`src/rtl/divider.sv`:
```
// rtl/divider.sv - 32-bit radix-2 restoring divider for l.div / l.divu.
// Optional build macro: OR1300_DIVIDER_EARLY_OUT_EN (skip iterations when |A| < |B|).
module divider (
  input  logic        clock,
  input  logic        reset,
  input  logic        doDivide,
  input  logic        isSigned,
  input  logic [31:0] operantA,
  input  logic [31:0] operantB,
  output logic        busy,
  output logic        done,
  output logic [31:0] quotient,
  output logic [31:0] remainder,
  output logic        divByZero
);

  typedef enum logic [1:0] {IDLE, ITER, FIX, DONE} state_t;

  state_t      state;
  logic [31:0] qReg;
  logic [31:0] remReg;
  logic [31:0] divisorMag;
  logic [4:0]  count;
  logic        negQ;
  logic        negR;

  logic [31:0] magA;
  logic [31:0] magB;
  logic [32:0] shifted;
  logic [32:0] trial;
  logic        earlyOut;

  always_comb begin
    magA    = (isSigned && operantA[31]) ? (~operantA + 32'd1) : operantA;
    magB    = (isSigned && operantB[31]) ? (~operantB + 32'd1) : operantB;
    shifted = {remReg, qReg[31]};
    // A set trial[32] means the subtraction borrowed, so the bit is restored.
    trial   = shifted - {1'b0, divisorMag};
`ifdef OR1300_DIVIDER_EARLY_OUT_EN
    earlyOut = (magA < magB);
`else
    earlyOut = 1'b0;
`endif
  end

  always_ff @(posedge clock) begin
    if (reset) begin
      state      <= IDLE;
      busy       <= 1'b0;
      done       <= 1'b0;
      quotient   <= 32'd0;
      remainder  <= 32'd0;
      divByZero  <= 1'b0;
      qReg       <= 32'd0;
      remReg     <= 32'd0;
      divisorMag <= 32'd0;
      count      <= 5'd0;
      negQ       <= 1'b0;
      negR       <= 1'b0;
    end else begin
      case (state)
        IDLE: begin
          if (doDivide) begin
            busy       <= 1'b1;
            divByZero  <= 1'b0;
            negQ       <= isSigned & (operantA[31] ^ operantB[31]);
            negR       <= isSigned & operantA[31];
            qReg       <= magA;
            remReg     <= 32'd0;
            divisorMag <= magB;
            count      <= 5'd31;
            if (operantB == 32'd0) begin
              quotient  <= 32'd0;
              remainder <= operantA;
              divByZero <= 1'b1;
              done      <= 1'b1;
              state     <= DONE;
            end else if (earlyOut) begin
              quotient  <= 32'd0;
              remainder <= operantA;
              done      <= 1'b1;
              state     <= DONE;
            end else begin
              state <= ITER;
            end
          end
        end
        ITER: begin
          if (!trial[32]) begin
            remReg <= trial[31:0];
            qReg   <= {qReg[30:0], 1'b1};
          end else begin
            remReg <= shifted[31:0];
            qReg   <= {qReg[30:0], 1'b0};
          end
          count <= count - 5'd1;
          if (count == 5'd0) state <= FIX;
        end
        FIX: begin
          quotient  <= negQ ? (~qReg + 32'd1) : qReg;
          remainder <= negR ? (~remReg + 32'd1) : remReg;
          done      <= 1'b1;
          state     <= DONE;
        end
        DONE: begin
          done  <= 1'b0;
          busy  <= 1'b0;
          state <= IDLE;
        end
        default: state <= IDLE;
      endcase
    end
  end

endmodule

```
`config.mk`:
```
export PLATFORM = asap7
export DESIGN_NAME = divider
export DESIGN_NICKNAME = d
export VERILOG_FILES = /design/src/rtl/divider.sv
export SDC_FILE = /design/constraint.sdc
export NUM_CORES = 1
export LEC_CHECK = 0
export ABC_AREA = 1
export CELL_PAD_IN_SITES_DETAIL_PLACEMENT = 0
export CELL_PAD_IN_SITES_GLOBAL_PLACEMENT = 1
export CORE_ASPECT_RATIO = 0.6
export CORE_MARGIN = 0.5
export CORE_UTILIZATION = 46
export CORNER = TC
export CTS_BUF_LIST = BUFx2_ASAP7_75t_R BUFx4_ASAP7_75t_R BUFx8_ASAP7_75t_R
export CTS_CLUSTER_DIAMETER = 40
export CTS_CLUSTER_SIZE = 20
export DETAILED_ROUTE_END_ITERATION = 10
export DONT_BUFFER_PORTS = 1
export GPL_TIMING_DRIVEN = 0
export PLACE_DENSITY = 0.79
export RECOVER_POWER = 25
export SLEW_MARGIN = 20
export SYNTH_ARGS = -nofsm -noshare
export SYNTH_HDL_FRONTEND = slang
export SYNTH_SLANG_ARGS = --single-unit
```
`constraint.sdc`:
```
# times in ps, capacitances in fF
create_clock -name clock -period 416 [get_ports clock]
set_input_delay 62.4 -clock clock [delete_from_list [all_inputs] [get_ports clock]]
set_output_delay 62.4 -clock clock [all_outputs]
set_load 2 [all_outputs]
```
After elaboration in Yosys (flattened, before gate mapping)
Index checks and enable logic that the tools add are counted.

cells by class
  add/sub/neg operators = 6
  equality and inequality tests = 6
  mux-type cells = 28
  bitwise gates (word level) = 7
  reduce and logical (&&, ||, !) cells = 15

operators by type and width
  kind                   number
  $mux 32                11
  $pmux 32 s2            4
  $add 32x1->32 const B  4
  $not 32->32            4
  $sub 33x32->33         1
  $logic_not 32->1       1
  $pmux 5 s2             1
  $pmux 2 s4             1
  $reduce_and 2->1       4
  $mux 2                 3
  $ne 2x2->1 const B     3
  $reduce_and 3->1       2
  $reduce_bool 2->1      3
  $logic_not 5->1        1
  $mux 1                 5
  $mux 5                 1
  $sub 5x1->5 const B    1
  $eq 2x2->1 const B     2
  $pmux 1 s3             1
  $reduce_bool 3->1      1
  $and 1x1->1            2
  $eq 2x1->1 const B     1
  $logic_and 1x1->1      2
  $logic_not 2->1        1
  other kinds (2)        2

storage, ports and cells
  register bits = 172
  input port bits = 68
  output and inout port bits = 67
  word-level logic and storage cells = 74

Longest topological paths before layout
Gate-level depths: netlist of run 1.

  depth in word-level cells = 5
  gate-level depth with buffers = 17
  gate-level depth less buffers = 16

Least setup slack after synthesis of run 1
Ideal clock, no wire load.

  path type = flip-flop to flip-flop
  start = register remReg[0]
  end = register remReg[29]
  library setup time = 21.5 ps
  arrival = 388.3 ps
  required time = 394.5 ps
  setup slack = 6.2 ps
  stages on the path, launching flop included = 16
  buffers on the path = 1
  clock period less this slack = 409.8 ps
  cells stage by stage = DFFHQNx1 > INVx1 > FAx1 > INVx1 > NAND2x1 > AOI21x1 > NAND2x1 > AOI21x1 > OAI21x1 > NAND3x1 > NAND2x2 > INVx4 > BUFx12f > NAND2x1 > NAND2x1 > AOI21x1

on the way
  longest elaborated chain between the ends = 3

ends and longest elaborated chain
  item                    line  text
  from (decl)             21    logic [31:0] remReg;
  from (signal assigned)  90    remReg <= trial[31:0];
  from (signal assigned)  93    remReg <= shifted[31:0];
  $sub 33x32->33          38    trial = shifted - {1'b0, divisorMag};
  $mux 32                 89    if (!trial[32]) begin
  $pmux 32 s2             61    case (state)

No other way between the ends.
A chain may end at the register's enable or synchronous reset.

Worst setup path in the final report of run 1
  start = register divisorMag[31]
  end = register qReg[0]

on the way
  longest elaborated chain between the ends = 3

ends and longest elaborated chain
  item                    line  text
  from (decl)             22    logic [31:0] divisorMag;
  from (signal assigned)  70    divisorMag <= magB;
  $sub 33x32->33          38
  $mux 1                  89
  $pmux 32 s2             61
  to (signal assigned)    68    qReg <= magA;
  to (signal assigned)    91    qReg <= {qReg[30:0], 1'b1};
  to (signal assigned)    94    qReg <= {qReg[30:0], 1'b0};
  to (decl)               20    logic [31:0] qReg;

No other way between the ends.

==> results.md, run 1 <==
- WP data required: around 470 ps
- Outcome: completed
- Iter 0 DRT Violations: 312
- Switching power: approximately 0.0012 W
- Row count: between 60 and 70
- Flops & latches, synth: 172
- TritonCTS buffer count: 17
- RD Place Congestion: 0.622
- Crit path kind: reg -> reg
- GRT Util Overall: 13.9%
- Avg Cell Area, Syn: between 0.1 and 0.15 µm²
- CTS sink count: ~170
- Number of max-cap violations: 0
- Chip height: 17.9 µm
- CP Max Fanout: 10
- Static leakage: 209 nW
- Routed via count: roughly 17k
- Fin util: just under 50%
- Die X-Extent: approximately 30 µm
- Synth top area cells: DFFHQNx1 23%, AOI21x1 12%, NAND2x1 11%
- Reg power frac: 24.3%
- Pre-antenna DRT Iters: 4
- Synthesized cell area: 219 µm²
- Switching share of total power: 44.9%
- CTS clk-pin slew, worst paths: roughly 20 ps
- Fmax: ~2400 MHz
- RSZ-0062 raised after global routing: false
- Clk pwr share: 14.8%
- PD cells: around 11,000 nW/µm²
- Vias in the first global route: ~15k
- H-tree depth: 4
- Die ar.: roughly 520 µm²
- Post-DP HPWL: 5050 µm
- Commonest register cell after synthesis: DFFHQNx1
- Clock buffer depth: 2
- Dpl cells: between 2k and 2.5k
- Crit path DAT: between 400 and 500 ps
- Total power: 0.00259 W
- Ratio of cells with drive above 1 in the final layout: about a quarter
- Layout fillers: between 2k and 3k
- Total gr overflow: 0
- Clock Latency Late Sink: approximately 69 ps
- Routed WL per cell: 2.76 µm
- First-pass GRT wire length: between 8000 and 9000 µm
- Post-DP Area: around 220 µm²
- Async SR Flop Fraction: 0%
- Via density: ~7.8
- Final cell count without fillers: ~2.2k
- I/O pins: around 140
- Clock skew: 6.79 ps
- Final setup violation count: 0
- CTS root buf: BUFx8
- Register area share after synthesis: between 20% and 30%
- Tightest Pin Transition: roughly 120 ps
- Final instance area: about 230 µm²
- Syn_nets: between 2k and 2.5k
- Crit path time final: about 410 ps
- Total length of routed wires: ~6000 µm
- Final Slew Violations: 0
- Antenna Cells: 0
- Logic pwr share: between 60% and 70%
- Slew HR: a little under two thirds
- Port bufs: 0
- Largest net degree at the start of global routing: 17
- # DRC: 0
- Cells after synthesis: about 2.0k
- Ys Warns: 1
- Worst vdd ir: just over 0.005 V
- Final worst-path cycle share: 98.4%
- Initial Util: 46.5%
- Final hold violations: 0
- CTS tree: done
- Worst Setup Start Kind: flip-flop
- Area Growth Syn to Fin: 6.60%
- Setup TNS: 0 ps
- HP Class: in -> reg
- Post-synth cell types: 39
- Total Nets Final: between 2k and 2.5k
- Critical path capture point type: flip-flop
- Synth area leader: DFFHQNx1
- Core ar.: 470 µm²
- ANT nets after route: 0
- Internal cell power: 0.00143 W
- Synth top area share: between 20% and 30%
cells in the mapped netlist (all sizes together) (28+ instances only):
| library cell | number |
|---|---|
| NAND2 | 280 |
| AO21 | 154 |
| INV | 297 |
| AOI21 | 234 |
| XOR2 | 67 |
| NOR2 | 179 |
| XNOR2 | 46 |
| BUF | 96 |
| OA21 | 80 |
| OR3 | 28 |
| AND3 | 44 |
| OAI21 | 115 |
| AND2 | 78 |
| DFFHQN | 172 |
worst paths after layout:
path         depth (start not counted)                     endpoint                         from  slack, ps
max                                 13         qReg[0]$_SDFFE_PP0P_  divisorMag[31]$_SDFFE_PP0P_          6
min                                  2  divisorMag[31]$_SDFFE_PP0P_                     doDivide          7
max reg2reg                         13         qReg[0]$_SDFFE_PP0P_  divisorMag[31]$_SDFFE_PP0P_          6
min reg2reg                          2        count[4]$_SDFFE_PP0P_        count[4]$_SDFFE_PP0P_         67
cell families (layout without fill, tap and decap cells):
| group | count (synthesis) | count (layout) | synth area share (%) |
|---|---|---|---|
| simple gates | 660 | 660 | 27.7 |
| compound gates | 618 | 618 | 30.7 |
| buf+inv | 393 | 473 | 9.85 |
| flops | 172 | 172 | 22.9 |
| xor+xnor | 113 | 113 | 8.32 |
| fa+ha+maj | 7 | 7 | 0.454 |
cell usage in the layout, fill, tap and decap left out, types with 28 or more instances in the layout:
cell and instances:
AO21x1 154, AND2x2 78, DFFHQNx1 162, XOR2x2 67, AND3x1 44, AOI21x1 234, INVx1 286, OA21x2 80
NOR2x1 173, BUFx2 82, NAND2x1 273, XNOR2x2 42, OR3x1 28, BUFx3 50, OAI21x1 115
layer usage:
metal	global-route usage (%)	part of all wire [%]	routed length, µm	vias up
M1	-	-	-	6418
M2	37.6	43	2630	9276
M3	21.6	38	2290	1318
M4	6.60	16	963	141
M5	2.82	3.0	181	0
M6	0	0	0	0
M7	0	0	0	-
power by group through the flow:
| stage | combinational, W | sequential [W] | clock, W |
|---|---|---|---|
| finish | 0.00158 | 0.000631 | 0.000385 |
| CTS | 0.00145 | 0.000630 | 0.000388 |
| global placement | 0.00142 | 0.000649 | 0 |
| detailed placement | 0.00143 | 0.000649 | 0 |
| global route | 0.00164 | 0.000633 | 0.000403 |
| floorplan | 0.00126 | 0.000638 | 0 |
stage by stage:
step / hold WS, ps / setup WS, ps
after floorplan: 63.6 / 6.18
after global placement: 64.9 / -40.3
after detailed placement: 66.0 / -45.9
after CTS: 3.93 / 0.954
after global routing: 3.07 / 0.353
final: 6.70 / 6.45
timing repair:
action,CTS,global route
hold buffers,3,0
pin swaps,6,16
hold endpoints to repair,3,0
gates resized for setup,7,15
setup endpoints to repair,31,39
cloned,0,0
setup buffers,10,37
critical path, cell delays in order, from the launching register on:
cell	delay [ps]
DFFHQNx1	80
XOR2x2	49
NOR2x1	20
NAND2x2	23
BUFx3	22
OAI21x1	13
AOI21x1	25
INVx1	17
OAI21x1	23
NAND2x2	21
BUFx12f	25
BUFx12f	22
AO21x1	28
AOI21x1	13
final cells by class:
cell class                 count  area (µm²)  share of cell area (%)
timing repair buffer          50        4.39                    1.88
tap                          156        4.55                    1.95
inverter                     297        13.2                    5.66
sequential                   172        50.3                    21.6
clock inverter                 7       0.875                   0.375
clock buffer                  24        3.99                    1.71
buffer                        95        8.34                    3.58
multi-input combinational   1398         147                    63.2
state kept, by name, summed over array words and instances (netlist names):
register and count:
negQ 1, negR 1, state 2, qReg 32, divByZero 1, done 1, count 5, busy 1
remReg 32, remainder 32, quotient 32, divisorMag 32
(Power assumes the default switching activity.)
==> run 2: changes to the inputs <==
--- a/config.mk
+++ b/config.mk
@@ -6,19 +6,19 @@
 export NUM_CORES = 1
 export LEC_CHECK = 0
 export ABC_AREA = 1
+export BUFFER_PORTS_ARGS = -buffer_cell BUFx4_ASAP7_75t_R
 export CELL_PAD_IN_SITES_DETAIL_PLACEMENT = 0
 export CELL_PAD_IN_SITES_GLOBAL_PLACEMENT = 1
 export CORE_ASPECT_RATIO = 0.6
 export CORE_MARGIN = 0.5
-export CORE_UTILIZATION = 46
+export CORE_UTILIZATION = 48
 export CORNER = TC
 export CTS_BUF_LIST = BUFx2_ASAP7_75t_R BUFx4_ASAP7_75t_R BUFx8_ASAP7_75t_R
 export CTS_CLUSTER_DIAMETER = 40
 export CTS_CLUSTER_SIZE = 20
 export DETAILED_ROUTE_END_ITERATION = 10
-export DONT_BUFFER_PORTS = 1
 export GPL_TIMING_DRIVEN = 0
-export PLACE_DENSITY = 0.79
+export PLACE_DENSITY_LB_ADDON = 0.08
 export RECOVER_POWER = 25
 export SLEW_MARGIN = 20
 export SYNTH_ARGS = -nofsm -noshare
==> constraint.sdc (replaced) <==
# times in ps, capacitances in fF
create_clock -name clock -period 420 [get_ports clock]
set_input_delay 63 -clock clock [delete_from_list [all_inputs] [get_ports clock]]
set_output_delay 63 -clock clock [all_outputs]
set_load 2 [all_outputs]
==> run 2 against run 1 <==
Effect of this change:
- first-iteration DRC count shrank 24%
- sequential power shrank 1%
- core utilization grew 4.9 points
- critical endpoint is now remReg[23]$_SDFFE_PP0P_
- final cell count grew 5.1%
- count of clock-buffer cells in the layout shrank 7
- global-route usage grew 0.74 points
- cell area grew 5.9%
- highest routed layer is now M6
- register-to-register slack lost 3 ps
- die area shrank 4.0%
==> results.md, run 2 (same netlist as run 1, synthesis figures left out) <==
- Chip height: approximately 18 µm
- Largest net degree at the start of global routing: 20
- TritonCTS buffer count: 17
- Port bufs: ~130
- Clock skew: between 8 and 9 ps
- CP delay by family, top: compound AO/OA/AOI/OAI gates
- I/O pins: ~140
- Final worst-path cycle share: 99.1%
- Fmax: about 2400 MHz
- GRT Util Overall: between 10% and 20%
- Cell Chain, Critical Path: XNOR2x2 -> BUFx3 -> AOI21x1 -> OA21x2 -> OAI21x1 -> AOI21x1 -> BUFx6f -> NAND3x2 -> NAND2x2 -> INVx5 -> BUFx12f -> NAND2x1 -> NAND2x1 -> AOI21x1
- Commonest cells after routing, fill and taps aside: 287 x INVx1, 275 x NAND2x1, 234 x AOI21x1
- First-pass GRT wire length: just under 9000 µm
- Final instance area: around 250 µm²
- Final hold violations: 0
- WL M3: 2400 µm
- Die ar.: roughly 500 µm²
- Total Nets Final: approximately 2.2k
- Routed WL per cell: about 2.7 µm
- Commonest non-fill, non-tap cell in the layout: INVx1
- Number of max-cap violations: 0
- Worst vdd ir: ~0.0067 V
- Total gr overflow: 0
- Hold path start: operantB[27]
- Cells on Worst Hold Path: 3
- Area Growth Syn to Fin: 12.8%
- Crit path DAT: 469 ps
- Clock Latency Late Sink: about 71 ps
- Die X-Extent: ~29 µm
- CTS tree: done
- Core ar.: 453 µm²
- Clock buffer depth: 2
- # DRC: 0
- Crit path kind: reg -> reg
- Routed via count: between 15k and 20k
- Critical path capture point type: flip-flop
- RR Startpoint: divisorMag[23]$_SDFFE_PP0P_
- M2 wire length: 2830 µm
- RD Place Congestion: roughly 0.61
- Crit path time final: approximately 420 ps
- Layout fillers: about 2.6k
- Worst reg2reg path endpoint: remReg[23]$_SDFFE_PP0P_
- Tightest Pin Transition: approximately 96 ps
- Antenna Cells: 0
- H-tree depth: 4
- CTS clk-pin slew, worst paths: about 22 ps
- Worst Setup Start Kind: flip-flop
- Dpl cells: 2,249
- Worst reg-to-reg path cell count: 14
- Iter 0 DRT Violations: approximately 240
- Post-DP HPWL: 5110 µm
- Static leakage: ~230 nW
- Initial Util: 48.3%
- Vias in the first global route: about 15k
- Outcome: completed
- Sum of buffers and inverters on the critical path: 4
- Row count: 61
- Final cell count without fillers: around 2.3k
- WL M4: about 840 µm
- Ratio of cells with drive above 1 in the final layout: around 29%
- Post-DP Area: roughly 240 µm²
- CP most frequent cell: AOI21x1
- Total length of routed wires: roughly 6100 µm
- Slew HR: a little over two thirds
- CP max stage cell: DFFHQNx1
- Via density: approximately 7.6
- CTS sink count: between 150 and 200
- CP Max Fanout: 10
- ANT nets after route: 0
- Final Slew Violations: 0
- R2R setup slack: around 3.6 ps
- PD cells: roughly 10,000 nW/µm²
- Delay of the slowest critical-path stage: roughly 77 ps
- Pre-antenna DRT Iters: 4
- WP data required: ~470 ps
- Hold endpoint: divisorMag[27]$_SDFFE_PP0P_
- CP Depth: 14
- Final setup violation count: 0
- HP Class: in -> reg
- CTS root buf: BUFx8
[run 2: cell types whose count changed in the layout (fill, tap and decap cells not counted), sizes merged]
cell,change
BUF,+108
CKINVDC,+8
[run 2: how the worst max path moves through the flow]
stage	end	startpoint
global placement	remainder[1]$_SDFFE_PP0P_	operantB[0]
finish	remReg[23]$_SDFFE_PP0P_	divisorMag[23]$_SDFFE_PP0P_
floorplan	remReg[29]$_SDFFE_PP0P_	remReg[0]$_SDFFE_PP0P_
CTS	remReg[21]$_SDFFE_PP0P_	remReg[17]$_SDFFE_PP0P_
detailed placement	remainder[30]$_SDFFE_PP0P_	operantB[0]
global route	remReg[20]$_SDFFE_PP0P_	divisorMag[27]$_SDFFE_PP0P_
[run 2: where the power goes]
part / switching [W] / internal (W)
logic: 0.000905 / 0.000620
registers: 0.0000523 / 0.000571
clock network: 0.000238 / 0.000167
total: 0.00120 / 0.00136
[run 2: layout make-up]
cell class                      instances  area [µm²]  area share (%)
Buffer                                 96        8.41            3.41
Clock buffer                           17        2.97            1.21
Inverter                              297        13.2            5.34
Clock inverter                         15        3.69            1.50
Sequential cell                       172        50.3            20.4
Multi-Input combinational cell       1398         147            59.7
Timing Repair Buffer                  164        16.4            6.65
Tap cell                              153        4.46            1.81
[run 2: metal layers]
| layer | part of all wire (%) | global-route usage [%] | up-vias |
|---|---|---|---|
| M1 | - | - | 6649 |
| M2 | 46 | 40.1 | 9709 |
| M3 | 39 | 23.5 | 1177 |
| M4 | 14 | 6.81 | 127 |
| M5 | 1.1 | 1.69 | 2 |
| M6 | 0.016 | 0 | 0 |
| M7 | 0 | 0 | - |
[run 2: timing repair]
item	CTS	global route
gates resized for setup	5	15
hold buffers	0	0
endpoints found under the setup margin	31	81
setup buffers	7	24
pin swaps	3	19
[run 2: worst register-to-register path, delay by kind of cell, from the launching register on]
family | cells | stage delay, ps
buffers and inverters | 4 | 103
DFF | 1 | 76
xor gates and xnor gates | 1 | 50
AOI/OAI and AO/OA | 5 | 101
and+or+nand+nor | 4 | 68
[run 2: through the flow]
stage | worst slack [ps] | hold slack [ps] | utilization [%] | setup TNS [ps] | total power [W]
2_1_floorplan | 10.2 | 63.6 | - | 0 | 0.00188
4_1_cts | 4.49 | 14.1 | 53.9 | 0 | 0.00251
3_3_place_gp | -62.1 | 65.3 | 52.3 | -4484 | 0.00210
3_5_place_dp | -65.0 | 66.8 | 52.3 | -4711 | 0.00211
6_report | 3.62 | 14.8 | 54.5 | 0 | 0.00255
5_1_grt | -1.11 | 11.3 | 54.5 | -2.36 | 0.00263
==> run 3: changes to the inputs <==
--- a/config.mk
+++ b/config.mk
@@ -6,7 +6,7 @@
 export NUM_CORES = 1
 export LEC_CHECK = 0
 export ABC_AREA = 1
-export BUFFER_PORTS_ARGS = -buffer_cell BUFx4_ASAP7_75t_R
+export BUFFER_PORTS_ARGS = -buffer_cell BUFx2_ASAP7_75t_R
 export CELL_PAD_IN_SITES_DETAIL_PLACEMENT = 0
 export CELL_PAD_IN_SITES_GLOBAL_PLACEMENT = 1
 export CORE_ASPECT_RATIO = 0.6
==> run 3 against run 2 <==
Effect of this change:
- cell area decreased by 1.9%
- sequential power about the same
- sequential share of layout area increased by 0.41 points
- wire length increased by 0.91%
- combinational power about the same
- count of clock-buffer cells in the layout increased by 4
- worst hold slack got worse by 2.0 ps
- global-route usage increased by 0.19 points
- total power increased by 0.17%
- non-clock buffer count increased by 9
- critical endpoint is now qReg[0]$_SDFFE_PP0P_
- register-to-register slack improved by 2 ps
- critical path depth decreased by 1
==> results.md, run 3 (same netlist as run 1, synthesis figures left out) <==
- WL M3: 2410 µm
- # DRC: 0
- Worst slack, placed: -63.9 ps
- Final setup violation count: 0
- Pre-antenna DRT Iters: 4
- CP max stage cell: DFFHQNx1
- Final worst-path cycle share: between 90% and 100%
- ANT nets after route: 0
- Via density: around 7.6
- Largest net degree at the start of global routing: 17
- Clock Latency Late Sink: between 60 and 70 ps
- Logic pwr share: around three fifths
- First-pass GRT wire length: a little under 9000 µm
- Routed via count: 17.8k
- Final Slew Violations: 0
- Static leakage: 220 nW
- Switching share of total power: a little under half
- Die ar.: 500 µm²
- Iter 0 DRT Violations: around 310
- M2 wire length: 2850 µm
- Total Nets Final: between 2k and 2.5k
- Row count: 61
- Tightest Pin Transition: approximately 94 ps
- Total length of routed wires: roughly 6200 µm
- RD Place Congestion: about 0.60
- CTS sink count: roughly 170
- CTS Hold Buffers Added: 0
- Initial Util: between 40 and 50%
- Port bufs: around 130
- Commonest cells after routing, fill and taps aside: 284 x INVx1, 275 x NAND2x1, 234 x AOI21x1
- Switching power: around 0.0012 W
- Crit path DAT: 468 ps
- WP data required: ~470 ps
- Final Hold Slack: around 13 ps
- Cell Chain, Critical Path: XNOR2x2 -> AND2x2 -> NAND2x1 -> OR2x2 -> NOR2x2 -> INVx1 -> AOI21x1 -> OAI21x1 -> NAND2x2 -> BUFx12f -> BUFx12f -> AO21x1 -> AOI21x1
- CTS root buf: BUFx8
- Final hold violations: 0
- Fmax: 2410 MHz
- Crit path time final: between 400 and 500 ps
- Post-DP HPWL: around 5100 µm
- Chip height: roughly 18 µm
- CP Max Fanout: 10
- Ratio of cells with drive above 1 in the final layout: around 29%
- Routed WL per cell: 2.67 µm
- Worst vdd ir: 0.00852 V
- Reg power frac: between 20% and 30%
- Core ar.: 453 µm²
- Slew HR: ~71%
- Commonest non-fill, non-tap cell in the layout: INVx1
- Total gr overflow: 0
- CTS tree: done
- Clock buffer depth: 2
- GRT Util Overall: between 10% and 20%
- I/O pins: between 100 and 150
- CTS clk-pin slew, worst paths: roughly 19 ps
- Outcome: completed
- Crit path kind: reg -> reg
- PD cells: roughly 11,000 nW/µm²
- TritonCTS buffer count: 17
- Clock skew: about 5.8 ps
- Internal cell power: 0.00139 W
- HP Class: in -> reg
- Vias in the first global route: 15.1k
- Number of max-cap violations: 0
- Die X-Extent: roughly 29 µm
- Worst setup margin: between 5 and 6 ps
- Critical path capture point type: flip-flop
- Setup TNS: 0 ps
- Antenna Cells: 0
- Worst Setup Start Kind: flip-flop
- WL M4: between 800 and 900 µm
- H-tree depth: 4
- Clk pwr share: around 15%
- Area Growth Syn to Fin: 10.7%
- Delay of the slowest critical-path stage: 75 ps
==> run 3: cell count changes in the layout (fill, tap and decap cells not counted), moves of 4 or more <==
| cell | before | now |
|---|---|---|
| CKINVDCx8 | 4 | 0 |
| BUFx4 | 134 | 1 |
| BUFx3 | 33 | 43 |
| BUFx2 | 78 | 211 |
| INVx2 | 10 | 15 |
==> run 3: path summary, 6_finish.rpt <==
path                                from                     endpoint  slack (ps)  depth (start not counted)
min                         operantB[27]  divisorMag[27]$_SDFFE_PP0P_          13                          3
max reg2reg  divisorMag[18]$_SDFFE_PP0P_         qReg[0]$_SDFFE_PP0P_           5                         13
min reg2reg        count[4]$_SDFFE_PP0P_        count[4]$_SDFFE_PP0P_          68                          2
max          divisorMag[18]$_SDFFE_PP0P_         qReg[0]$_SDFFE_PP0P_           5                         13
==> run 3: power by group through the flow <==
stage,logic [W],registers (W),clock network [W]
after floorplan,0.00125,0.000631,0
after global placement,0.00144,0.000643,0
after detailed placement,0.00145,0.000643,0
after CTS,0.00146,0.000624,0.000382
after global routing,0.00161,0.000628,0.000396
final,0.00155,0.000625,0.000378
==> run 3: layout make-up <==
cell class	instances	area, µm²
fill	2622	211
multi-input combinational	1398	147
sequential	172	50.4
timing repair buffer	174	13.4
inverter	297	13.2
buffer	95	8.34
tap	153	4.46
clock buffer	21	3.57
clock inverter	11	1.44
==> run 3: critical path, delay by kind of cell, from the launching register on <==
kind / cells / cell delay, ps
flops: 1 / 75
xor+xnor: 1 / 50
buf+inv: 3 / 63
compound gates: 4 / 78
simple gates: 5 / 119
==> run 3: per-stage QoR <==
step	instance area [µm²]	util, %	instances	power, W
global route	242	53.4	2321	0.00264
floorplan	219	-	1963	0.00188
finish	242	53.4	2321	0.00256
detailed placement	233	51.4	2249	0.00209
global placement	233	51.4	2249	0.00209
CTS	238	52.6	2285	0.00247
==> run 3: routing by layer <==
| metal | part of all wire (%) | up-vias | GRT usage (%) |
|---|---|---|---|
| M1 | - | 6670 | - |
| M2 | 46 | 9813 | 40.9 |
| M3 | 39 | 1148 | 23.8 |
| M4 | 14 | 121 | 6.74 |
| M5 | 1.2 | 0 | 1.62 |
| M6 | 0 | 0 | 0 |
| M7 | 0 | - | 0 |
==> run 3: timing repair <==
item                                    4_1_cts  5_1_grt
resized for setup                             4       21
setup buffers                                 4       37
pin swaps                                     3       16
endpoints found under the setup margin       31       73
